This design was run with modified .lib files in place of the original ASAP7 PDK's. Gate delays, capacitances and power were changed (see the excerpt below), so these are not the results of the original ASAP7. The PDK's .lef, .gds and wire RC files are unchanged.

--- src/rtl/instruction_fetch.sv ---
// -----------------------------------------------------------------------------
// instruction_fetch
//
// Single-issue instruction fetch stage in front of a synchronous instruction
// memory. The memory returns read data one cycle after it samples pc_addr.
// The stage therefore keeps one address "in flight" (if_pc / if_valid) whose
// data appears on mem_instr in the following cycle. When there is no stall,
// the stage delivers one instruction per cycle to decode.
//
// Optional feature (compile-time macro FETCH_HALT_EN):
//   When the macro is defined, a captured word of 16'hFFFF is a halt opcode.
//   It is not presented to decode. Fetch freezes in HALT until reset.
//   When the macro is undefined, 16'hFFFF is an ordinary instruction and
//   halted is tied low.
//
// Parameters
//   RESET_VECTOR   first fetch address after reset
//
// Ports
//   clk            single clock, rising-edge state updates
//   reset          asynchronous, active-high reset
//   pc_addr        fetch address driven to the instruction memory
//   mem_instr      instruction memory read data (registered, 1-cycle latency)
//   stall          downstream not accepting; instr_valid && !stall = consumed
//   branch_taken   redirect request, sampled each edge
//   branch_target  redirect address
//   instr_out      fetched instruction to decode
//   instr_pc       address of instr_out
//   instr_valid    instr_out / instr_pc valid
//   halted         fetch stopped on halt opcode
// -----------------------------------------------------------------------------
module instruction_fetch #(
  parameter logic [7:0] RESET_VECTOR = 8'h00
) (
  input  logic        clk,
  input  logic        reset,
  output logic [7:0]  pc_addr,
  input  logic [15:0] mem_instr,
  input  logic        stall,
  input  logic        branch_taken,
  input  logic [7:0]  branch_target,
  output logic [15:0] instr_out,
  output logic [7:0]  instr_pc,
  output logic        instr_valid,
  output logic        halted
);

  // FILL : nothing in flight; the next edge launches pc_addr into memory.
  // RUN  : one word in flight; each accepted edge captures it and launches
  //        the next address.
  // STALL: decode holds a valid word. The in-flight word was dropped, and
  //        pc_addr was rewound to re-request it.
  // HALT : halt opcode seen; only reset leaves this state.
  localparam logic [1:0] S_FILL  = 2'd0;
  localparam logic [1:0] S_RUN   = 2'd1;
  localparam logic [1:0] S_STALL = 2'd2;
`ifdef FETCH_HALT_EN
  localparam logic [1:0] S_HALT  = 2'd3;
`endif

  logic [1:0]  state_q,       state_d;
  logic [7:0]  pc_addr_q,     pc_addr_d;
  logic [7:0]  if_pc_q,       if_pc_d;
  logic        if_valid_q,    if_valid_d;
  logic [15:0] instr_out_q,   instr_out_d;
  logic [7:0]  instr_pc_q,    instr_pc_d;
  logic        instr_valid_q, instr_valid_d;
`ifdef FETCH_HALT_EN
  logic        halted_q,      halted_d;
`endif

  // ---------------------------------------------------------------------------
  // Next-state logic
  // ---------------------------------------------------------------------------
  always_comb begin
    // NOTE: every signal written here gets a default first (hold its current
    // value). Then no path through the case leaves a signal unassigned, and
    // no latch is inferred.
    state_d       = state_q;
    pc_addr_d     = pc_addr_q;
    if_pc_d       = if_pc_q;
    if_valid_d    = if_valid_q;
    instr_out_d   = instr_out_q;
    instr_pc_d    = instr_pc_q;
    instr_valid_d = instr_valid_q;
`ifdef FETCH_HALT_EN
    halted_d      = halted_q;
`endif

    case (state_q)
      S_FILL: begin
        if (branch_taken) begin
          pc_addr_d     = branch_target;
          instr_valid_d = 1'b0;
          if_valid_d    = 1'b0;
          state_d       = S_FILL;
        end else begin
          // Memory samples pc_addr on this edge; remember which address that was.
          if_pc_d    = pc_addr_q;
          if_valid_d = 1'b1;
          pc_addr_d  = pc_addr_q + 8'd1;
          state_d    = S_RUN;
        end
      end

      S_RUN: begin
        if (branch_taken) begin
          // Redirect wins over stall; the word now on mem_instr is dropped.
          pc_addr_d     = branch_target;
          instr_valid_d = 1'b0;
          if_valid_d    = 1'b0;
          state_d       = S_FILL;
        end else if (stall && instr_valid_q) begin
          // Decode cannot take a new word, so the in-flight word has nowhere
          // to go. Rewind the fetch address to re-request it after the stall.
          pc_addr_d  = if_pc_q;
          if_valid_d = 1'b0;
          state_d    = S_STALL;
        end else if (if_valid_q) begin
`ifdef FETCH_HALT_EN
          if (mem_instr == 16'hFFFF) begin
            // Halt opcode: not presented; pc_addr stays where it is.
            instr_valid_d = 1'b0;
            halted_d      = 1'b1;
            state_d       = S_HALT;
          end else
`endif
          begin
            instr_out_d   = mem_instr;
            instr_pc_d    = if_pc_q;
            instr_valid_d = 1'b1;
            if_pc_d       = pc_addr_q;
            pc_addr_d     = pc_addr_q + 8'd1;
          end
        end
      end

      S_STALL: begin
        if (branch_taken) begin
          pc_addr_d     = branch_target;
          instr_valid_d = 1'b0;
          if_valid_d    = 1'b0;
          state_d       = S_FILL;
        end else if (!stall) begin
          // The held word is consumed on this edge. Memory samples pc_addr
          // (== if_pc) now, so if_pc is in flight again, and its data is
          // captured next cycle. That leaves a single bubble on instr_valid.
          instr_valid_d = 1'b0;
          if_valid_d    = 1'b1;
          pc_addr_d     = if_pc_q + 8'd1;
          state_d       = S_RUN;
        end
      end

`ifdef FETCH_HALT_EN
      S_HALT: begin
        // Frozen: branch_taken and stall have no effect here.
        state_d = S_HALT;
      end
`endif

      default: begin
        // Unreachable encodings recover through a clean refill.
        instr_valid_d = 1'b0;
        if_valid_d    = 1'b0;
        state_d       = S_FILL;
      end
    endcase
  end

  // ---------------------------------------------------------------------------
  // State registers
  // ---------------------------------------------------------------------------
  // NOTE: sequential state uses non-blocking assignments only. All flops then
  // update together from values sampled before the edge, regardless of the
  // order in which the simulator evaluates the statements.
  always_ff @(posedge clk or posedge reset) begin
    if (reset) begin
      state_q       <= S_FILL;
      pc_addr_q     <= RESET_VECTOR;
      if_pc_q       <= 8'h00;
      if_valid_q    <= 1'b0;
      instr_out_q   <= 16'h0000;
      instr_pc_q    <= 8'h00;
      instr_valid_q <= 1'b0;
    end else begin
      state_q       <= state_d;
      pc_addr_q     <= pc_addr_d;
      if_pc_q       <= if_pc_d;
      if_valid_q    <= if_valid_d;
      instr_out_q   <= instr_out_d;
      instr_pc_q    <= instr_pc_d;
      instr_valid_q <= instr_valid_d;
    end
  end

`ifdef FETCH_HALT_EN
  always_ff @(posedge clk or posedge reset) begin
    if (reset) halted_q <= 1'b0;
    else       halted_q <= halted_d;
  end

  assign halted = halted_q;
`else
  assign halted = 1'b0;
`endif

  assign pc_addr     = pc_addr_q;
  assign instr_out   = instr_out_q;
  assign instr_pc    = instr_pc_q;
  assign instr_valid = instr_valid_q;

endmodule

--- config.mk ---
export PLATFORM = asap7
export DESIGN_NAME = instruction_fetch
export DESIGN_NICKNAME = d
export VERILOG_FILES = /design/src/rtl/instruction_fetch.sv
export SDC_FILE = /design/constraint.sdc
export NUM_CORES = 1
export LEC_CHECK = 0
export BC_NLDM_LIB_FILES = /design/modified/asap7sc7p5t_AO_RVT_FF_nldm_211120.lib /design/modified/asap7sc7p5t_INVBUF_RVT_FF_nldm_220122.lib /design/modified/asap7sc7p5t_OA_RVT_FF_nldm_211120.lib /design/modified/asap7sc7p5t_SIMPLE_RVT_FF_nldm_211120.lib /design/modified/asap7sc7p5t_SEQ_RVT_FF_nldm_220123.lib
export BUFFER_PORTS_ARGS = -buffer_cell BUFx3_ASAP7_75t_R
export CAP_MARGIN = 10
export CELL_PAD_IN_SITES_DETAIL_PLACEMENT = 0
export CELL_PAD_IN_SITES_GLOBAL_PLACEMENT = 2
export CORE_UTILIZATION = 35
export CORNER = BC
export CTS_BUF_LIST = BUFx8_ASAP7_75t_R
export DETAILED_ROUTE_END_ITERATION = 10
export GPL_ROUTABILITY_DRIVEN = 0
export HOLD_SLACK_MARGIN = 12.0
export PLACE_DENSITY_LB_ADDON = 0.1
export RECOVER_POWER = 50
export SLEW_MARGIN = 15
export SYNTH_ARGS = -nofsm -noshare
export SYNTH_HDL_FRONTEND = slang
export SYNTH_SLANG_ARGS = --single-unit
export TNS_END_PERCENT = 5
--- constraint.sdc ---
# times in ps, capacitances in fF
create_clock -name clk -period 399 [get_ports clk]
set_clock_uncertainty 15 [all_clocks]
set_input_delay 19.95 -clock clk [delete_from_list [all_inputs] [get_ports clk]]
set_output_delay 19.95 -clock clk [all_outputs]
set_load 10 [all_outputs]
--- asap7_excerpts/config.mk ---
# Excerpt of asap7/config.mk
# The design's config.mk overrides what is set with ?=.
export DONT_USE_CELLS          = *x1p*_ASAP7* *xp*_ASAP7*
export DONT_USE_CELLS          += SDF* ICG*
export IO_PLACER_H             ?= M4
export IO_PLACER_V             ?= M5
export MIN_ROUTING_LAYER       ?= M2
export MIN_CLK_ROUTING_LAYER   ?= M4
export MAX_ROUTING_LAYER       ?= M7
--- asap7_excerpts/tech.lef ---
# Excerpt of asap7/lef/asap7_tech_1x_201209.lef
LAYER M1
  TYPE ROUTING ;
  DIRECTION VERTICAL ;
  PITCH 0.036 ;
  WIDTH 0.018 ;
END M1
LAYER M2
  TYPE ROUTING ;
  DIRECTION HORIZONTAL ;
  WIDTH 0.018 ;
  PITCH 0.045 0.036 ;
END M2
LAYER M3
  TYPE ROUTING ;
  DIRECTION VERTICAL ;
  PITCH 0.036 ;
  WIDTH 0.018 ;
END M3
LAYER M4
  TYPE ROUTING ;
  DIRECTION HORIZONTAL ;
  PITCH 0.048 ;
  WIDTH 0.024 ;
END M4
LAYER M5
  TYPE ROUTING ;
  DIRECTION VERTICAL ;
  PITCH 0.048 ;
  WIDTH 0.024 ;
END M5
LAYER M6
  TYPE ROUTING ;
  DIRECTION HORIZONTAL ;
  PITCH 0.064 ;
  WIDTH 0.032 ;
END M6
LAYER M7
  TYPE ROUTING ;
  DIRECTION VERTICAL ;
  PITCH 0.064 ;
  WIDTH 0.032 ;
  TYPE ROUTING ;
  DIRECTION VERTICAL ;
END M7
# Excerpt of asap7/lef/asap7sc7p5t_28_R_1x_220121a.lef
SITE asap7sc7p5t
  CLASS CORE ;
  SIZE 0.054 BY 0.270 ;
END asap7sc7p5t
--- asap7_excerpts/setRC.tcl ---
# Excerpt of asap7/setRC.tcl
# Resistance in kohm and capacitance in fF, per um of wire. Final timing uses extracted values instead.
set_layer_rc -layer M2 -resistance 4.62311E-02 -capacitance 1.84542E-01
set_layer_rc -layer M3 -resistance 3.63251E-02 -capacitance 1.53955E-01
set_layer_rc -layer M4 -resistance 2.03083E-02 -capacitance 1.89434E-01
set_layer_rc -layer M5 -resistance 1.93005E-02 -capacitance 1.71593E-01
set_layer_rc -layer M6 -resistance 1.18619E-02 -capacitance 1.76146E-01
set_layer_rc -layer M7 -resistance 1.25311E-02 -capacitance 1.47030E-01
set_wire_rc -signal -resistance 3.23151E-02 -capacitance 1.73323E-01
set_wire_rc -clock -resistance 5.13971E-02 -capacitance 1.44549E-01
--- asap7_excerpts/modified/cells.lib ---
/* modified .lib: these are not the original PDK's values */
/* An excerpt, not the whole library; the values are the modified ones that the flow read. It holds,
   for a selection of cell families, the type with the most total area after synthesis of run 1.
   Some cells of the worst setup path after synthesis of run 1 are included. Delay tables are given
   for some arcs of that path, cut to the rows and columns near its slews and loads. Where several
   tables fit an arc's edges, the slowest sets its delay; tables that set no delay on this path are
   left out. The other tables are samples, cut to their first index points. Units and nominal
   conditions, the same in each file, are given once. Everything else is left out. */
/* /design/modified/asap7sc7p5t_AO_RVT_FF_nldm_211120.lib (modified) */
library (asap7sc7p5t_AO_RVT_FF_nldm_211120) {
  delay_model : table_lookup;
  capacitive_load_unit (1,ff);
  leakage_power_unit : "1pW";
  time_unit : "1ps";
  voltage_unit : "1V";
  input_threshold_pct_fall : 50;
  input_threshold_pct_rise : 50;
  nom_voltage : 0.77;
  output_threshold_pct_fall : 50;
  output_threshold_pct_rise : 50;
  slew_lower_threshold_pct_fall : 10;
  slew_lower_threshold_pct_rise : 10;
  slew_upper_threshold_pct_fall : 90;
  slew_upper_threshold_pct_rise : 90;
  lu_table_template (delay_template_7x7_x1) {
    variable_1 : input_net_transition;
    variable_2 : total_output_net_capacitance;
  }
  cell (AO21x1_ASAP7_75t_R) {
    area : 0.08748;
    leakage_power () {
      value : 54.9501;
    }
    pin (Y) {
      direction : output;
      function : "(A1 * A2) + (B)";
      max_capacitance : 46.08;
    }
    pin (A1) {
      direction : input;
      capacitance : 0.483606;
      rise_capacitance : 0.483606;
      fall_capacitance : 0.477046;
    }
    pin (A2) {
      direction : input;
      capacitance : 0.494655;
      rise_capacitance : 0.494655;
      fall_capacitance : 0.494521;
    }
    pin (B) {
      direction : input;
      capacitance : 0.494881;
      rise_capacitance : 0.488918;
      fall_capacitance : 0.494881;
    }
  }
  cell (AOI22x1_ASAP7_75t_R) {
    area : 0.1458;
    pin (Y) {
      direction : output;
      function : "(!A1 * !B1) + (!A1 * !B2) + (!A2 * !B1) + (!A2 * !B2)";
      max_capacitance : 46.08;
      timing () {
        related_pin : "B1";
        timing_sense : negative_unate;
        timing_type : combinational;
        when : "(!A1 * A2 * B2)";
        cell_rise (delay_template_7x7_x1) {
          index_1 ("5, 10, 20");
          index_2 ("0.72, 1.44, 2.88");
          values ( \
            "8.8752, 10.6417, 14.1466", \
            "10.0484, 11.8198, 15.3487", \
            "12.0491, 14.0073, 17.6383" \
          );
        }
      }
    }
    pin (A1) {
      direction : input;
      capacitance : 0.93515;
      rise_capacitance : 0.93515;
      fall_capacitance : 0.921898;
    }
    pin (A2) {
      direction : input;
      capacitance : 1.04127;
      rise_capacitance : 1.04127;
      fall_capacitance : 1.04093;
    }
    pin (B1) {
      direction : input;
      capacitance : 0.860488;
      rise_capacitance : 0.859919;
      fall_capacitance : 0.860488;
    }
    pin (B2) {
      direction : input;
      capacitance : 0.973877;
      rise_capacitance : 0.962481;
      fall_capacitance : 0.973877;
    }
  }
}
/* /design/modified/asap7sc7p5t_INVBUF_RVT_FF_nldm_220122.lib (modified) */
library (asap7sc7p5t_INVBUF_RVT_FF_nldm_211120) {
  lu_table_template (delay_template_7x7_x1) {
    variable_1 : input_net_transition;
    variable_2 : total_output_net_capacitance;
  }
  cell (BUFx2_ASAP7_75t_R) {
    area : 0.0729;
    leakage_power () {
      value : 95.6765;
    }
    pin (Y) {
      direction : output;
      function : "A";
      max_capacitance : 92.16;
      timing () {
        related_pin : "A";
        timing_sense : positive_unate;
        timing_type : combinational;
        cell_rise (delay_template_7x7_x1) {
          index_1 ("5, 10");
          index_2 ("1.44, 2.88");
          values ( \
            "18.0945, 21.3556", \
            "20.2687, 23.5215" \
          );
        }
      }
    }
    pin (A) {
      direction : input;
      capacitance : 0.519338;
      rise_capacitance : 0.519338;
      fall_capacitance : 0.519035;
    }
  }
  cell (INVx1_ASAP7_75t_R) {
    area : 0.04374;
    leakage_power () {
      value : 30.9854;
    }
    pin (Y) {
      direction : output;
      function : "!A";
      max_capacitance : 46.08;
      timing () {
        related_pin : "A";
        timing_sense : negative_unate;
        timing_type : combinational;
        cell_rise (delay_template_7x7_x1) {
          index_1 ("5, 10");
          index_2 ("0.72, 1.44");
          values ( \
            "6.12619, 8.45559", \
            "7.86955, 10.4392" \
          );
        }
      }
    }
    pin (A) {
      direction : input;
      capacitance : 0.526461;
      rise_capacitance : 0.526432;
      fall_capacitance : 0.526461;
    }
  }
}
/* /design/modified/asap7sc7p5t_OA_RVT_FF_nldm_211120.lib (modified) */
library (asap7sc7p5t_OA_RVT_FF_nldm_211120) {
  lu_table_template (delay_template_7x7_x1) {
    variable_1 : input_net_transition;
    variable_2 : total_output_net_capacitance;
  }
  power_lut_template (power_template_7x7_x1) {
    variable_1 : input_transition_time;
    variable_2 : total_output_net_capacitance;
  }
  cell (OA211x2_ASAP7_75t_R) {
    area : 0.11664;
    pin (Y) {
      direction : output;
      function : "(A1 * B * C) + (A2 * B * C)";
      max_capacitance : 92.16;
      timing () {
        related_pin : "B";
        timing_sense : positive_unate;
        timing_type : combinational;
        when : "(A1 * A2 * C)";
        cell_fall (delay_template_7x7_x1) {
          index_1 ("5, 10, 20");
          index_2 ("1.44, 2.88, 5.76");
          values ( \
            "22.5024, 25.0358, 29.0602", \
            "23.896, 26.4265, 30.4601", \
            "26.6483, 29.1825, 33.2176" \
          );
        }
      }
    }
    pin (A1) {
      direction : input;
      capacitance : 0.432933;
      rise_capacitance : 0.429311;
      fall_capacitance : 0.432933;
    }
    pin (A2) {
      direction : input;
      capacitance : 0.456335;
      rise_capacitance : 0.456054;
      fall_capacitance : 0.456335;
    }
    pin (B) {
      direction : input;
      capacitance : 0.349614;
      rise_capacitance : 0.349614;
      fall_capacitance : 0.344233;
    }
    pin (C) {
      direction : input;
      capacitance : 0.357809;
      rise_capacitance : 0.357809;
      fall_capacitance : 0.351314;
    }
  }
  cell (OA21x2_ASAP7_75t_R) {
    area : 0.10206;
    leakage_power () {
      value : 80.5072;
    }
    pin (Y) {
      direction : output;
      function : "(A1 * B) + (A2 * B)";
      max_capacitance : 92.16;
      internal_power () {
        related_pin : "B";
        when : "(!A1 * A2)";
        rise_power (power_template_7x7_x1) {
          index_1 ("5, 10");
          index_2 ("1.44, 2.88, 5.76");
          values ( \
            "0.190146, 0.198946, 0.208751", \
            "0.184979, 0.193195, 0.203522" \
          );
        }
      }
    }
    pin (A1) {
      direction : input;
      capacitance : 0.494686;
      rise_capacitance : 0.488096;
      fall_capacitance : 0.494686;
    }
    pin (A2) {
      direction : input;
      capacitance : 0.518792;
      rise_capacitance : 0.518792;
      fall_capacitance : 0.518737;
    }
    pin (B) {
      direction : input;
      capacitance : 0.509057;
      rise_capacitance : 0.509057;
      fall_capacitance : 0.503402;
    }
  }
}
/* /design/modified/asap7sc7p5t_SIMPLE_RVT_FF_nldm_211120.lib (modified) */
library (asap7sc7p5t_SIMPLE_RVT_FF_nldm_250407) {
  lu_table_template (delay_template_7x7) {
    variable_1 : input_net_transition;
    variable_2 : total_output_net_capacitance;
  }
  power_lut_template (power_template_7x7) {
    variable_1 : input_transition_time;
    variable_2 : total_output_net_capacitance;
  }
  cell (AND2x2_ASAP7_75t_R) {
    area : 0.08748;
    cell_leakage_power : 88.6478;
    leakage_power () {
      value : 88.6478;
    }
    pin (Y) {
      direction : output;
      function : "(A * B)";
      max_capacitance : 92.16;
      timing () {
        related_pin : "A";
        timing_sense : positive_unate;
        timing_type : combinational;
        cell_rise (delay_template_7x7) {
          index_1 ("5, 10, 20");
          index_2 ("1.44, 2.88, 5.76");
          values ( \
            "23.1625, 27.1286, 33.9702", \
            "24.7085, 28.6708, 35.5034", \
            "27.4677, 31.451, 38.3038" \
          );
        }
      }
    }
    pin (A) {
      direction : input;
      capacitance : 0.565527;
      rise_capacitance : 0.565527;
      fall_capacitance : 0.554236;
    }
    pin (B) {
      direction : input;
      capacitance : 0.577011;
      rise_capacitance : 0.576139;
      fall_capacitance : 0.577011;
    }
  }
  cell (NAND2x1_ASAP7_75t_R) {
    area : 0.08748;
    cell_leakage_power : 73.753;
    leakage_power () {
      value : 73.753;
    }
    pin (Y) {
      direction : output;
      function : "(!A) + (!B)";
      max_capacitance : 46.08;
      timing () {
        related_pin : "A";
        timing_sense : negative_unate;
        timing_type : combinational;
        cell_rise (delay_template_7x7) {
          index_1 ("5, 10, 20");
          index_2 ("0.72, 1.44, 2.88");
          values ( \
            "12.4079, 15.6115, 21.8389", \
            "15.0304, 18.2531, 24.5229", \
            "19.6709, 23.5054, 30.0224" \
          );
        }
      }
    }
    pin (A) {
      direction : input;
      capacitance : 1.0574;
      rise_capacitance : 1.0574;
      fall_capacitance : 1.0244;
    }
    pin (B) {
      direction : input;
      capacitance : 1.05894;
      rise_capacitance : 1.05736;
      fall_capacitance : 1.05894;
    }
  }
  cell (NOR2x1_ASAP7_75t_R) {
    area : 0.08748;
    cell_leakage_power : 44.4967;
    leakage_power () {
      value : 44.4967;
    }
    pin (Y) {
      direction : output;
      function : "(!A * !B)";
      max_capacitance : 46.08;
      timing () {
        related_pin : "A";
        timing_sense : negative_unate;
        timing_type : combinational;
        cell_rise (delay_template_7x7) {
          index_1 ("5, 10, 20");
          index_2 ("0.72, 1.44, 2.88");
          values ( \
            "6.38392, 8.16131, 11.6376", \
            "7.53061, 9.36473, 12.8585", \
            "9.00791, 11.1947, 15.0768" \
          );
        }
      }
    }
    pin (A) {
      direction : input;
      capacitance : 0.762608;
      rise_capacitance : 0.736925;
      fall_capacitance : 0.762608;
    }
    pin (B) {
      direction : input;
      capacitance : 0.772933;
      rise_capacitance : 0.772933;
      fall_capacitance : 0.771561;
    }
  }
  cell (OR3x1_ASAP7_75t_R) {
    area : 0.08748;
    cell_leakage_power : 77.9032;
    leakage_power () {
      value : 77.9032;
    }
    pin (Y) {
      direction : output;
      function : "(A) + (B) + (C)";
      max_capacitance : 46.08;
      timing () {
        related_pin : "B";
        timing_sense : positive_unate;
        timing_type : combinational;
        cell_fall (delay_template_7x7) {
          index_1 ("10, 20, 40, 80");
          index_2 ("0.72, 1.44, 2.88");
          values ( \
            "31.6287, 35.6189, 42.2537", \
            "35.0607, 39.0476, 45.6966", \
            "40.5405, 44.6586, 51.5254", \
            "49.0573, 53.377, 60.3899" \
          );
        }
      }
      internal_power () {
        related_pin : "C";
        rise_power (power_template_7x7) {
          index_1 ("5, 10, 20");
          index_2 ("0.72, 1.44");
          values ( \
            "0.196402, 0.202829", \
            "0.191513, 0.196624", \
            "0.186926, 0.191497" \
          );
        }
      }
    }
    pin (A) {
      direction : input;
      capacitance : 0.588326;
      rise_capacitance : 0.588326;
      fall_capacitance : 0.58722;
    }
    pin (B) {
      direction : input;
      capacitance : 0.551868;
      rise_capacitance : 0.541314;
      fall_capacitance : 0.551868;
    }
    pin (C) {
      direction : input;
      capacitance : 0.581641;
      rise_capacitance : 0.569847;
      fall_capacitance : 0.581641;
    }
  }
  cell (OR5x1_ASAP7_75t_R) {
    area : 0.11664;
    pin (Y) {
      direction : output;
      function : "(A) + (B) + (C) + (D) + (E)";
      max_capacitance : 46.08;
      timing () {
        related_pin : "B";
        timing_sense : positive_unate;
        timing_type : combinational;
        cell_fall (delay_template_7x7) {
          index_1 ("20, 40, 80, 160");
          index_2 ("0.72, 1.44, 2.88");
          values ( \
            "47.8071, 52.757, 60.7751", \
            "54.1298, 59.1476, 67.2309", \
            "63.8681, 68.9731, 77.2819", \
            "79.6037, 84.9634, 93.4883" \
          );
        }
      }
    }
    pin (A) {
      direction : input;
      capacitance : 0.510606;
      rise_capacitance : 0.510606;
      fall_capacitance : 0.508892;
    }
    pin (B) {
      direction : input;
      capacitance : 0.47023;
      rise_capacitance : 0.459976;
      fall_capacitance : 0.47023;
    }
    pin (C) {
      direction : input;
      capacitance : 0.468427;
      rise_capacitance : 0.457674;
      fall_capacitance : 0.468427;
    }
    pin (D) {
      direction : input;
      capacitance : 0.468792;
      rise_capacitance : 0.457205;
      fall_capacitance : 0.468792;
    }
    pin (E) {
      direction : input;
      capacitance : 0.505484;
      rise_capacitance : 0.493159;
      fall_capacitance : 0.505484;
    }
  }
  cell (TIEHIx1_ASAP7_75t_R) {
    area : 0.04374;
    cell_leakage_power : 0.804307;
    leakage_power () {
      value : 0.804307;
    }
    pin (H) {
      direction : output;
      function : "1";
    }
  }
  cell (XNOR2x2_ASAP7_75t_R) {
    area : 0.16038;
    cell_leakage_power : 132.754;
    leakage_power () {
      value : 132.754;
    }
    pin (Y) {
      direction : output;
      function : "(A * B) + (!A * !B)";
      max_capacitance : 92.16;
      timing () {
        related_pin : "A";
        timing_sense : non_unate;
        timing_type : combinational;
        cell_rise (delay_template_7x7) {
          index_1 ("5, 10, 20");
          index_2 ("1.44, 2.88");
          values ( \
            "30.2735, 33.5839", \
            "31.9604, 35.2787", \
            "34.9128, 38.2269" \
          );
        }
      }
    }
    pin (A) {
      direction : input;
      capacitance : 1.01731;
      rise_capacitance : 1.01128;
      fall_capacitance : 1.01731;
    }
    pin (B) {
      direction : input;
      capacitance : 0.95348;
      rise_capacitance : 0.95348;
      fall_capacitance : 0.863124;
    }
  }
}
/* /design/modified/asap7sc7p5t_SEQ_RVT_FF_nldm_220123.lib (modified) */
library (asap7sc7p5t_SEQ_RVT_FF_nldm_220123) {
  lu_table_template (delay_template_7x7) {
    variable_1 : input_net_transition;
    variable_2 : total_output_net_capacitance;
  }
  power_lut_template (passive_power_template_7x1) {
    variable_1 : input_transition_time;
  }
  cell (DFFASRHQNx1_ASAP7_75t_R) {
    area : 0.37908;
    leakage_power () {
      value : 133.47;
    }
    pin (QN) {
      direction : output;
      function : "IQN";
      max_capacitance : 46.08;
      timing () {
        related_pin : "CLK";
        timing_sense : non_unate;
        timing_type : rising_edge;
        cell_fall (delay_template_7x7) {
          index_1 ("5, 10");
          index_2 ("2.88, 5.76, 11.52");
          values ( \
            "71.07, 85.7126, 109.327", \
            "73.4076, 88.0458, 111.659" \
          );
        }
      }
    }
    pin (CLK) {
      direction : input;
      capacitance : 0.392459;
      rise_capacitance : 0.392459;
      fall_capacitance : 0.392307;
      internal_power () {
        when : "(!D * !RESETN * !SETN * !QN)";
        rise_power (passive_power_template_7x1) {
          index_1 ("5, 10");
          values ( \
            "0.31443, 0.30988" \
          );
        }
      }
    }
    pin (D) {
      direction : input;
      capacitance : 0.486275;
      rise_capacitance : 0.486275;
      fall_capacitance : 0.483999;
    }
    pin (RESETN) {
      direction : input;
      capacitance : 0.626269;
      rise_capacitance : 0.626269;
      fall_capacitance : 0.624236;
    }
    pin (SETN) {
      direction : input;
      capacitance : 0.908279;
      rise_capacitance : 0.906446;
      fall_capacitance : 0.908279;
    }
    ff (IQN,IQNN) {
      clear : "!SETN";
      clocked_on : "CLK";
      next_state : "!D";
      preset : "!RESETN";
    }
  }
}
# results with the modified .lib
Word level (Yosys, flattened, before mapping). Cells that the tools add are included.

Register bits: 44. Bits in latches: 0. Memory bits (writable): 0. Memory bits (read-only): 0. Input bits: 28. Output and inout bits: 34. Logic and storage cells: 63. Memories kept: 0.

Add/sub/neg operators: 2. $mul: 0. Divide/modulo/power cells: 0. $lt $le $gt $ge: 0. Equal/unequal tests: 12. Shift-type cells: 0. Mux-type cells: 31. Bitwise gates (word level): 2. Reduce and logical (&&, ||, !) cells: 9.

Operator list (number): $mux 8 (10); $pmux 8 s3 (1); $add 8x1->8 const B (2); $pmux 8 s2 (1); $mux 1 (12); $ne 3x3->1 const B (4); $ne 2x2->1 const B (5); $mux 2 (4); $reduce_and 4->1 (2); $pmux 1 s3 (2); $pmux 2 s3 (1); $reduce_and 5->1 (1); $ne 4x4->1 const B (1); $reduce_and 3->1 (1); $reduce_bool 3->1 (1); $eq 2x1->1 const B (1); $eq 2x2->1 const B (1); $logic_not 2->1 (1); $not 1->1 (2); $reduce_and 2->1 (1); $reduce_bool 2->1 (1); $logic_and 1x1->1 (1).

Logic depth before layout (Yosys ltp). Gate-level depths: netlist of run 1.

Depth after elaboration: 5. Depth in mapped cells: 6. Depth with buffers taken out: 5.

Worst setup path before layout of run 1. OpenSTA, ideal clock, no wires.

Kind: reg2reg. Start: register if_pc_q[1]. End: register pc_addr_q[7] (netlist: pc_addr[7]). Library setup time: 23.8 ps. Arrival time: 259.1 ps. Data required time: 360.2 ps. Path slack: 101.1 ps. Cell stages (with the launch flop): 6. Buffers on the path: 0. Clock period less this slack: 297.9 ps. Path through: DFFASRHQNx1 -> OR5x1 -> OR3x1 -> OR3x1 -> OA211x2 -> AOI22x1.

Word-level cells in the longest chain between the ends: 4.

RTL lines: from (decl) (line 63) `logic [7:0] if_pc_q, if_pc_d;`; from (signal assigned) (line 189) `if_pc_q <= if_pc_d;`; $add 8x1->8 (line 150) `pc_addr_d = if_pc_q + 8'd1;`; $mux 8 (line 144) `end else if (!stall) begin`; $mux 8 (line 139) `if (branch_taken) begin`; $pmux 8 s3 (line 90) `case (state_q)`; to (signal assigned) (line 188) `pc_addr_q <= pc_addr_d;`; to (decl) (line 62) `logic [7:0] pc_addr_q, pc_addr_d;`.

Every way passes these cells. The select of a mux whose other input is x is not followed. A chain may end at the register's enable or synchronous reset.

Worst setup path after layout of run 1.
Start: register if_valid_q. End: register pc_addr_q[3] (netlist: pc_addr[3]).

Word-level cells in the longest chain between the ends: 2.

RTL lines: from (decl) (line 64) `logic if_valid_q, if_valid_d;`; from (signal assigned) (line 190) `if_valid_q <= if_valid_d;`; $ne 4x4->1 (no line); $reduce_and 3->1 (no line).

Every way passes these cells.

The excerpt's cells in the synthesized netlist of run 1.
Cells by type: DFFASRHQNx1 (number 43, total area 16.300 um^2); OA21x2 (number 35, total area 3.572 um^2); OR3x1 (number 35, total area 3.062 um^2); INVx1 (number 46, total area 2.012 um^2); NAND2x1 (number 16, total area 1.400 um^2); AO21x1 (number 13, total area 1.137 um^2); BUFx2 (number 12, total area 0.875 um^2); AND2x2 (number 7, total area 0.612 um^2); OA211x2 (number 4, total area 0.467 um^2); AOI22x1 (number 3, total area 0.437 um^2); NOR2x1 (number 4, total area 0.350 um^2); OR5x1 (number 3, total area 0.350 um^2); XNOR2x2 (number 2, total area 0.321 um^2); TIEHIx1 (number 1, total area 0.044 um^2); other types (18) (number 46, total area 5.249 um^2); total (number 270, total area 36.188 um^2).

Worst setup path after synthesis of run 1, arc by arc. OpenSTA, ideal clock, no wires.

Kind: reg2reg. Clock arrival at the launching flip-flop: 0.0 ps.

Arcs: DFFASRHQNx1 (arc CLK to QN, transitions rise to fall, input transition 0.0 ps, load capacitance 4.49 fF, cell delay 76.9 ps); OR5x1 (arc B to Y, transitions fall to fall, input transition 52.4 ps, load capacitance 2.45 fF, cell delay 67.9 ps); OR3x1 (arc C to Y, transitions fall to fall, input transition 32.9 ps, load capacitance 2.54 fF, cell delay 46.7 ps); OR3x1 (arc B to Y, transitions fall to fall, input transition 28.4 ps, load capacitance 0.34 fF, cell delay 35.3 ps); OA211x2 (arc B to Y, transitions fall to fall, input transition 11.0 ps, load capacitance 0.86 fF, cell delay 23.2 ps); AOI22x1 (arc B1 to Y, transitions fall to rise, input transition 8.6 ps, load capacitance 0.49 fF, cell delay 9.1 ps).

Arrival time: 259.1 ps. Data required time: 360.2 ps. Path slack: 101.1 ps.

# results with the modified .lib
==> flow_summary.ini, run 1 <==
[run_status]
status = finished clean

[yosys]
synthCells = 270
synth_seq_cells = 43
synthTopCellsByCount = INVx1 (46), DFFASRHQNx1 (43), OA21x2 (35), OR3x1 (35), NAND2x1 (16)
yosys_warnings = 1
synth_top_flop_cell = DFFASRHQNx1
synth-seq-area-share = 0.450
synth_most_common_cell = INVx1
synth_area_leader_cell = DFFASRHQNx1
synth-async-reset-ratio = 1.00
yosysUniqueCellTypes = 32
synth.area.top_cells = DFFASRHQNx1 (45%), OA21x2 (9.9%), OR3x1 (8.5%), INVx1 (5.6%), NAND2x1 (3.9%)
syn_area_per_cell_um2 = 0.134
synth_top_area_frac = 0.450
syn_area_um2 = 36.2

[pwr]
pwr-share-comb = 0.461
intPower_mw = 0.285
p_clk_frac = 0.160
powerDensity_nw_per_um2 = 10300
switching_power_mw = 0.230
p_sw_frac = 0.446
seqPwrFrac = 0.380
leakage_nw = 23.5
p_total_mw = 0.515
ir_worst_vdd_mv = 2.89

[timing]
timing.final.crit_period_ps = 332
finalSetupTns_ps = 0
relSlewSlack = 0.424
worst-slew-pin-transition_ps = 184
finalHoldViolCount = 0
finalCritPeriodShare = 0.832
slew_violations = 0
rsz0062_at_grt = false
final-setup-viol-count = 0
max_freq_mhz = 3010

[global_route]
grt_overflow = 0
grtUsageTotal = 0.0721
grt_first_pass_wirelength_mm = 1.40
grt_start_max_net_pins = 32
grt_pass1_vias = 2953

[critical_path]
required_ps = 417
setup.worst_path.class = reg -> reg
crit_arrival_ps = 350
crit_fanout = 15
slowest_stage = DFFASRHQNx1
rr_worst_depth = 6
end_kind = register
path_cells = INVx1, AND4x1, OR3x1, OA211x2, BUFx2, OAI22x1
max_stage_delay_ps = 110
cp-start-kind = register

[clock_network]
clock_sinks = 43
cts_inserted_buffers = 5
clkTransAtPathRegs_ps = 16
cts_hold_buf = 63
cts_htree_levels = 2
postCtsSetupBuffers = 0
clk_path_buf_depth = 2
cts_tree = done
root_buffer = BUFx8
cts_resized = 0
clk_latency_ps = 52

[place]
placed_cell_area_um2 = 44.7
portBuffers = 60
dp.final_hpwl_um = 632

[drt]
wl_m3_um = 437
wl_per_cell_um = 1.69
drt-m2-wl_um = 333
wl_um = 856
m4_length_um = 59
ant_nets = 0
viasPerCell = 5.93
drt_iter0_drc = 33
firstDrtPassIters = 3
drc = 0
vias = 3011

[min_path]
hold_class = in -> reg
hold_depth = 5

[finish]
drive_gt1_frac = 0.442
diodes = 0
fin_area_um2 = 50.1
fin_nets = 461
area_delta_synth_final_pct = 38.5

[floorplanning]
fp.dieH_um = 12.2
ios = 62
die_x_um = 12.2
initial_core_util = 0.359
coreArea_um2 = 101
die_area_um2 = 148
num_rows = 37

[run]
cap_violations = 0
-- power groups by stage --
| stage | sequential, mW | clock (mW) | combinational, mW |
|---|---|---|---|
| after CTS | 0.196 | 0.0850 | 0.243 |
| final | 0.196 | 0.0822 | 0.237 |
| after detailed placement | 0.199 | 0 | 0.232 |
| after global routing | 0.198 | 0.0888 | 0.248 |
| after global placement | 0.199 | 0 | 0.232 |
| after floorplan | 0.196 | 0 | 0.190 |
-- registers in the layout, summed over array words and instances (netlist names) --
register     flops
if_pc_q          8
instr_valid      1
instr_pc         8
if_valid_q       1
instr_out       16
state_q          1
pc_addr          8
-- kinds of logic after synthesis --
family	after synthesis	synth area share
flops	43	0.450
buf+inv	61	0.0894
xor+xnor	3	0.0137
other cells	2	0.00242
simple gates	87	0.220
compound gates	74	0.224
-- final cells by class --
type                    count  area (um2)
repair buffers            129        10.1
inverters                  46        2.01
well taps                  74        2.16
clock buffers               5       0.875
tie cells                  44        1.92
clock inverters             3       0.190
fillers                   585        50.8
flip-flops and latches     43        16.3
multi-input cells         164        16.6
-- stage by stage --
stage | setup WS, ps | util | instances | hold slack (ps)
final | 66.9 | 0.497 | 508 | 14.3
after global routing | 56.5 | 0.497 | 508 | 14.8
after CTS | 69.5 | 0.499 | 508 | 13.6
after detailed placement | 72.6 | 0.443 | 437 | 24.1
after global placement | 72.0 | 0.443 | 437 | 24.4
after floorplan | 101 | - | 312 | 1.99
-- critical path: cells and delay by family (launching register included) --
family,cells,cell delay [ps]
flip-flops,1,110
AND/OR/NAND/NOR,2,94
AO/OA/AOI/OAI,2,32
buffers and inverters,2,60
-- cell usage in the layout (no fill, tap or decap), types with 5 or more instances in the layout --
cell / synthesis / final
DFFASRHQNx1: 43 / 43
AND2x2: 7 / 7
AND3x1: 6 / 6
AO21x1: 13 / 13
NAND2x1: 16 / 16
OR2x2: 5 / 5
BUFx3: 1 / 48
AOI21x1: 8 / 8
INVx1: 46 / 47
TIEHIx1: 1 / 43
OR3x1: 35 / 35
BUFx2: 12 / 81
BUFx8: 0 / 5
OA21x2: 35 / 35
-- final timing paths --
kind                               from      endpoint  slack (ps)
min reg2reg                instr_out[3]  instr_out[3]          47
min in group asynchronous         reset  instr_out[9]          22
max in group asynchronous         reset    state_q[1]         240
max                          if_valid_q    pc_addr[3]          67
min                               stall    if_valid_q          14
max reg2reg                  if_valid_q    pc_addr[3]          67
-- per-layer routing --
| metal | up-vias | part of all wire | GRT usage |
|---|---|---|---|
| M6 | 0 | 0 | 0 |
| M3 | 129 | 0.51 | 0.153 |
| M7 | - | 0 | 0 |
| M5 | 0 | 0.030 | 0.0177 |
| M2 | 1649 | 0.39 | 0.160 |
| M1 | 1199 | - | - |
| M4 | 34 | 0.069 | 0.0195 |
Power figures use the tool's default switching activity.
==> inputs of run 2 (changes only) <==
==> constraint.sdc (replaced) <==
# times in ps, capacitances in fF
create_clock -name clk -period 330 [get_ports clk]
set_clock_uncertainty 15 [all_clocks]
set_input_delay 16.5 -clock clk [delete_from_list [all_inputs] [get_ports clk]]
set_output_delay 16.5 -clock clk [all_outputs]
set_load 10 [all_outputs]
# results with the modified .lib
==> flow_summary.ini, run 2 (synthesized netlist as in run 1, its figures left out) <==
[run_status]
status = finished clean

[critical_path]
path_cells = INVx1, AND4x1, OR3x1, OA211x2, BUFx2, OAI22x1, BUFx2
critPathBufInv = 3
crit_family = simple AND/OR/NAND/NOR gates
max_stage_delay_ps = 86
slowest_stage = DFFASRHQNx1
crit_top_cell = BUFx2
setup.worst_path.class = reg -> reg
required_ps = 349
crit_arrival_ps = 338
cp-start-kind = register
crit_fanout = 7
end_kind = register

[clock_network]
postCtsSetupBuffers = 0
clk_path_buf_depth = 2
cts_htree_levels = 2
clkTransAtPathRegs_ps = 15
cts_hold_buf = 67
root_buffer = BUFx8
clock_sinks = 43
cts_tree = done
cts_inserted_buffers = 5
clk_latency_ps = 52
cts_resized = 0

[timing]
finalCritPeriodShare = 0.966
setup_ws_ps = 11.2
rsz0062_at_grt = false
relSlewSlack = 0.608
max_freq_mhz = 3140
finalSetupTns_ps = 0
finalHoldViolCount = 0
worst-slew-pin-transition_ps = 125
timing.final.crit_period_ps = 319
slew_violations = 0
hold_ws_ps = 15.8
final-setup-viol-count = 0

[floorplanning]
initial_core_util = 0.359
ios = 62
die_x_um = 12.2
num_rows = 37
fp.dieH_um = 12.2
coreArea_um2 = 101
die_area_um2 = 148

[finish]
seqCellArea_um2 = 16.3
final_common_cell = BUFx2
multi_input_area_um2 = 16.6
fillers = 606
area_delta_synth_final_pct = 40.7
largest_reg_flops = 16
fin_nets = 471
diodes = 0
final_cell_mix = BUFx2 (83), BUFx3 (56), INVx1 (48)
drive_gt1_frac = 0.453

[place]
portBuffers = 60
dp.final_hpwl_um = 635
pre_cts_ws_ps = 33.1

[drt]
m4_length_um = 65
drt-m2-wl_um = 347
wl_per_cell_um = 1.76
vias = 3164
firstDrtPassIters = 3
drt_iter0_drc = 58
viasPerCell = 6.11
wl_um = 912
ant_nets = 0
top_layer = M5
wl_m3_um = 467
drc = 0

[global_route]
grt_start_max_net_pins = 29
grtUsageTotal = 0.0769
grt_first_pass_wirelength_mm = 1.46
grt_overflow = 0
grt_pass1_vias = 3075

[pwr]
ir_worst_vdd_mv = 3.13
leakage_nw = 24.2
powerDensity_nw_per_um2 = 12300

[min_path]
hold_class = in -> async

[run]
cap_violations = 0
[run 2: cell types whose count changed in the layout (fill, tap and decap cells not counted), sizes merged]
cell | before | now
BUF | 134 | 144
[run 2: report_power, final]
part,switching (mW),internal (mW)
logic,0.204,0.0959
registers,0.0194,0.212
clock network,0.0558,0.0406
total,0.279,0.348
[run 2: stage by stage]
stage | power, mW | instances | util | cell area [um2]
after floorplan | 0.466 | 312 | - | 38.0
after global placement | 0.525 | 443 | 0.449 | 45.3
after detailed placement | 0.526 | 443 | 0.449 | 45.3
after CTS | 0.635 | 518 | 0.507 | 51.2
after global routing | 0.651 | 518 | 0.505 | 50.9
final | 0.627 | 518 | 0.505 | 50.9
[run 2: path summary, 6_finish.rpt]
check | startpoint | endpoint | slack [ps] | cells past startpoint
max in group asynchronous | reset | if_pc_q[7] | 193 | 6
hold reg to reg | instr_out[8] | instr_out[8] | 46 | 2
hold / removal | reset | instr_out[11] | 16 | 5
setup reg to reg | if_valid_q | pc_addr[3] | 11 | 7
setup / recovery | if_valid_q | pc_addr[3] | 11 | 7
min in group clk | mem_instr[13] | instr_out[13] | 17 | 5
[run 2: metal layers]
metal / vias to the layer above / track usage
M4: 35 / 0.0219
M7: - / 0
M6: 0 / 0
M1: 1219 / -
M3: 143 / 0.162
M5: 0 / 0.0254
M2: 1767 / 0.166
[run 2: worst register-to-register path, stage delays in order, from the launching register on]
cell and delay [ps]:
DFFASRHQNx1 86, INVx1 35, AND4x1 41, OR3x1 52, OA211x2 25, BUFx2 20
OAI22x1 7, BUFx2 21
[run 2: final cells by class]
type                       count  area share
sequential                    43       0.320
clock inverter                 3     0.00286
timing repair buffer         139       0.215
multi-input combinational    164       0.325
tap                           74      0.0424
clock buffer                   5      0.0172
inverter                      46      0.0395
tie                           44      0.0378
==> inputs of run 3 (changes only) <==
--- a/config.mk
+++ b/config.mk
@@ -18,6 +18,7 @@
 export HOLD_SLACK_MARGIN = 12.0
 export PLACE_DENSITY_LB_ADDON = 0.1
 export RECOVER_POWER = 50
+export SETUP_SLACK_MARGIN = 20.0
 export SLEW_MARGIN = 15
 export SYNTH_ARGS = -nofsm -noshare
 export SYNTH_HDL_FRONTEND = slang
==> constraint.sdc (replaced) <==
# times in ps, capacitances in fF
create_clock -name clk -period 330 [get_ports clk]
set_clock_uncertainty 15 [all_clocks]
set_input_delay 16.5 -clock clk [delete_from_list [all_inputs] [get_ports clk]]
set_output_delay 16.5 -clock clk [all_outputs]
set_load 5 [all_outputs]
# results with the modified .lib
==> flow_summary.ini, run 3 (synthesized netlist as in run 1, its figures left out) <==
[clock_network]
clock_sinks = 43
postCtsSetupBuffers = 0
cts_htree_levels = 2
cts_tree = done
clk_path_buf_depth = 2
clk_latency_ps = 52
root_buffer = BUFx8
clkTransAtPathRegs_ps = 16
cts_resized = 0
cts_inserted_buffers = 5

[finish]
drive_gt1_frac = 0.450
final_util = 0.503
final_cell_mix = BUFx2 (83), BUFx3 (54), INVx1 (48)
fillers = 608
area_delta_synth_final_pct = 40.2
seqCellArea_um2 = 16.3
diodes = 0
multi_input_area_um2 = 16.6
fin_nets = 469
final_common_cell = BUFx2
largest_reg_flops = 16

[drt]
ant_nets = 0
firstDrtPassIters = 3
wl_per_cell_um = 1.76
viasPerCell = 6.07
vias = 3134
drt_iter0_drc = 63
wl_um = 907
drc = 0

[floorplanning]
ios = 62
fp.dieH_um = 12.2
num_rows = 37
initial_core_util = 0.359
die_x_um = 12.2
coreArea_um2 = 101
die_area_um2 = 148

[timing]
rsz0062_at_grt = false
max_freq_mhz = 3310
finalCritPeriodShare = 0.916
relSlewSlack = 0.612
slew_violations = 0
finalHoldViolCount = 0
timing.final.crit_period_ps = 302
worst-slew-pin-transition_ps = 124
setup_ws_ps = 27.7
final-setup-viol-count = 0
finalSetupTns_ps = 0

[run_status]
status = finished clean

[global_route]
grt_overflow = 0
grtUsageTotal = 0.0769
grt_pass1_vias = 3076
grt_first_pass_wirelength_mm = 1.46
grt_start_max_net_pins = 29

[pwr]
leakage_nw = 24.0
ir_worst_vdd_mv = 2.85
powerDensity_nw_per_um2 = 11100
p_total_mw = 0.566

[critical_path]
required_ps = 346
end_kind = register
crit_fanout = 4
cp-start-kind = register
setup.worst_path.class = reg -> reg
crit_arrival_ps = 318

[place]
pre_cts_ws_ps = 33.1
dp.final_hpwl_um = 635
portBuffers = 60

[min_path]
hold_class = in -> async

[run]
cap_violations = 0
==> run 3: changes by cell type in the layout (fill, tap and decap cells not counted), sizes merged <==
cell and delta:
BUF -2
==> run 3: report_power, final <==
| group | internal (mW) | leakage (nW) | switching, mW |
|---|---|---|---|
| combinational | 0.0939 | 19.5 | 0.145 |
| sequential | 0.212 | 3.64 | 0.0194 |
| clock | 0.0406 | 0.899 | 0.0551 |
==> run 3: per-layer routing <==
layer	part of all wire	track usage	vias to the layer above	wire [um]
M4	0.072	0.0217	35	65
M5	0.034	0.0254	0	31
M6	0	0	0	0
M1	-	-	1215	-
M7	0	0	-	0
M3	0.51	0.163	144	463
M2	0.38	0.166	1740	346
==> run 3: path summary, 6_finish.rpt <==
path	start	endpoint	slack, ps	cells after the start
setup / recovery	if_pc_q[2]	pc_addr[7]	28	5
max in group asynchronous	reset	if_pc_q[7]	193	6
min in group clk	mem_instr[13]	instr_out[13]	17	5
setup reg to reg	if_pc_q[2]	pc_addr[7]	28	5
hold reg to reg	instr_out[8]	instr_out[8]	46	2
hold / removal	reset	instr_out[11]	16	5
==> run 3: stage by stage <==
stage                     cell area [um2]  hold slack (ps)  std cells
after global routing                 50.8             15.9        516
after detailed placement             45.3             20.2        443
after global placement               45.3             20.6        443
final                                50.8             15.6        516
after floorplan                      38.0            -1.46        312
after CTS                            51.0             13.9        516
==> run 3: worst max-delay path, cell delays in order, from the launching register on <==
cell and delay (ps):
DFFASRHQNx1 76, OR5x1 70, OR3x1 50, OR3x1 36, OA211x2 23, AOI22x1 10
==> run 3: final cells by class <==
class	instances	area share
Multi-Input combinational cell	164	0.326
Sequential cell	43	0.321
Timing Repair Buffer	137	0.212
Tap cell	74	0.0425
Inverter	46	0.0396
Tie cell	44	0.0379
Clock buffer	5	0.0172
Clock inverter	3	0.00287
==> run 3: what timing repair did <==
action	4_1_cts	5_1_grt
hold buffers	65	0
endpoints found under the hold margin	55	0
setup endpoints to repair	0	0
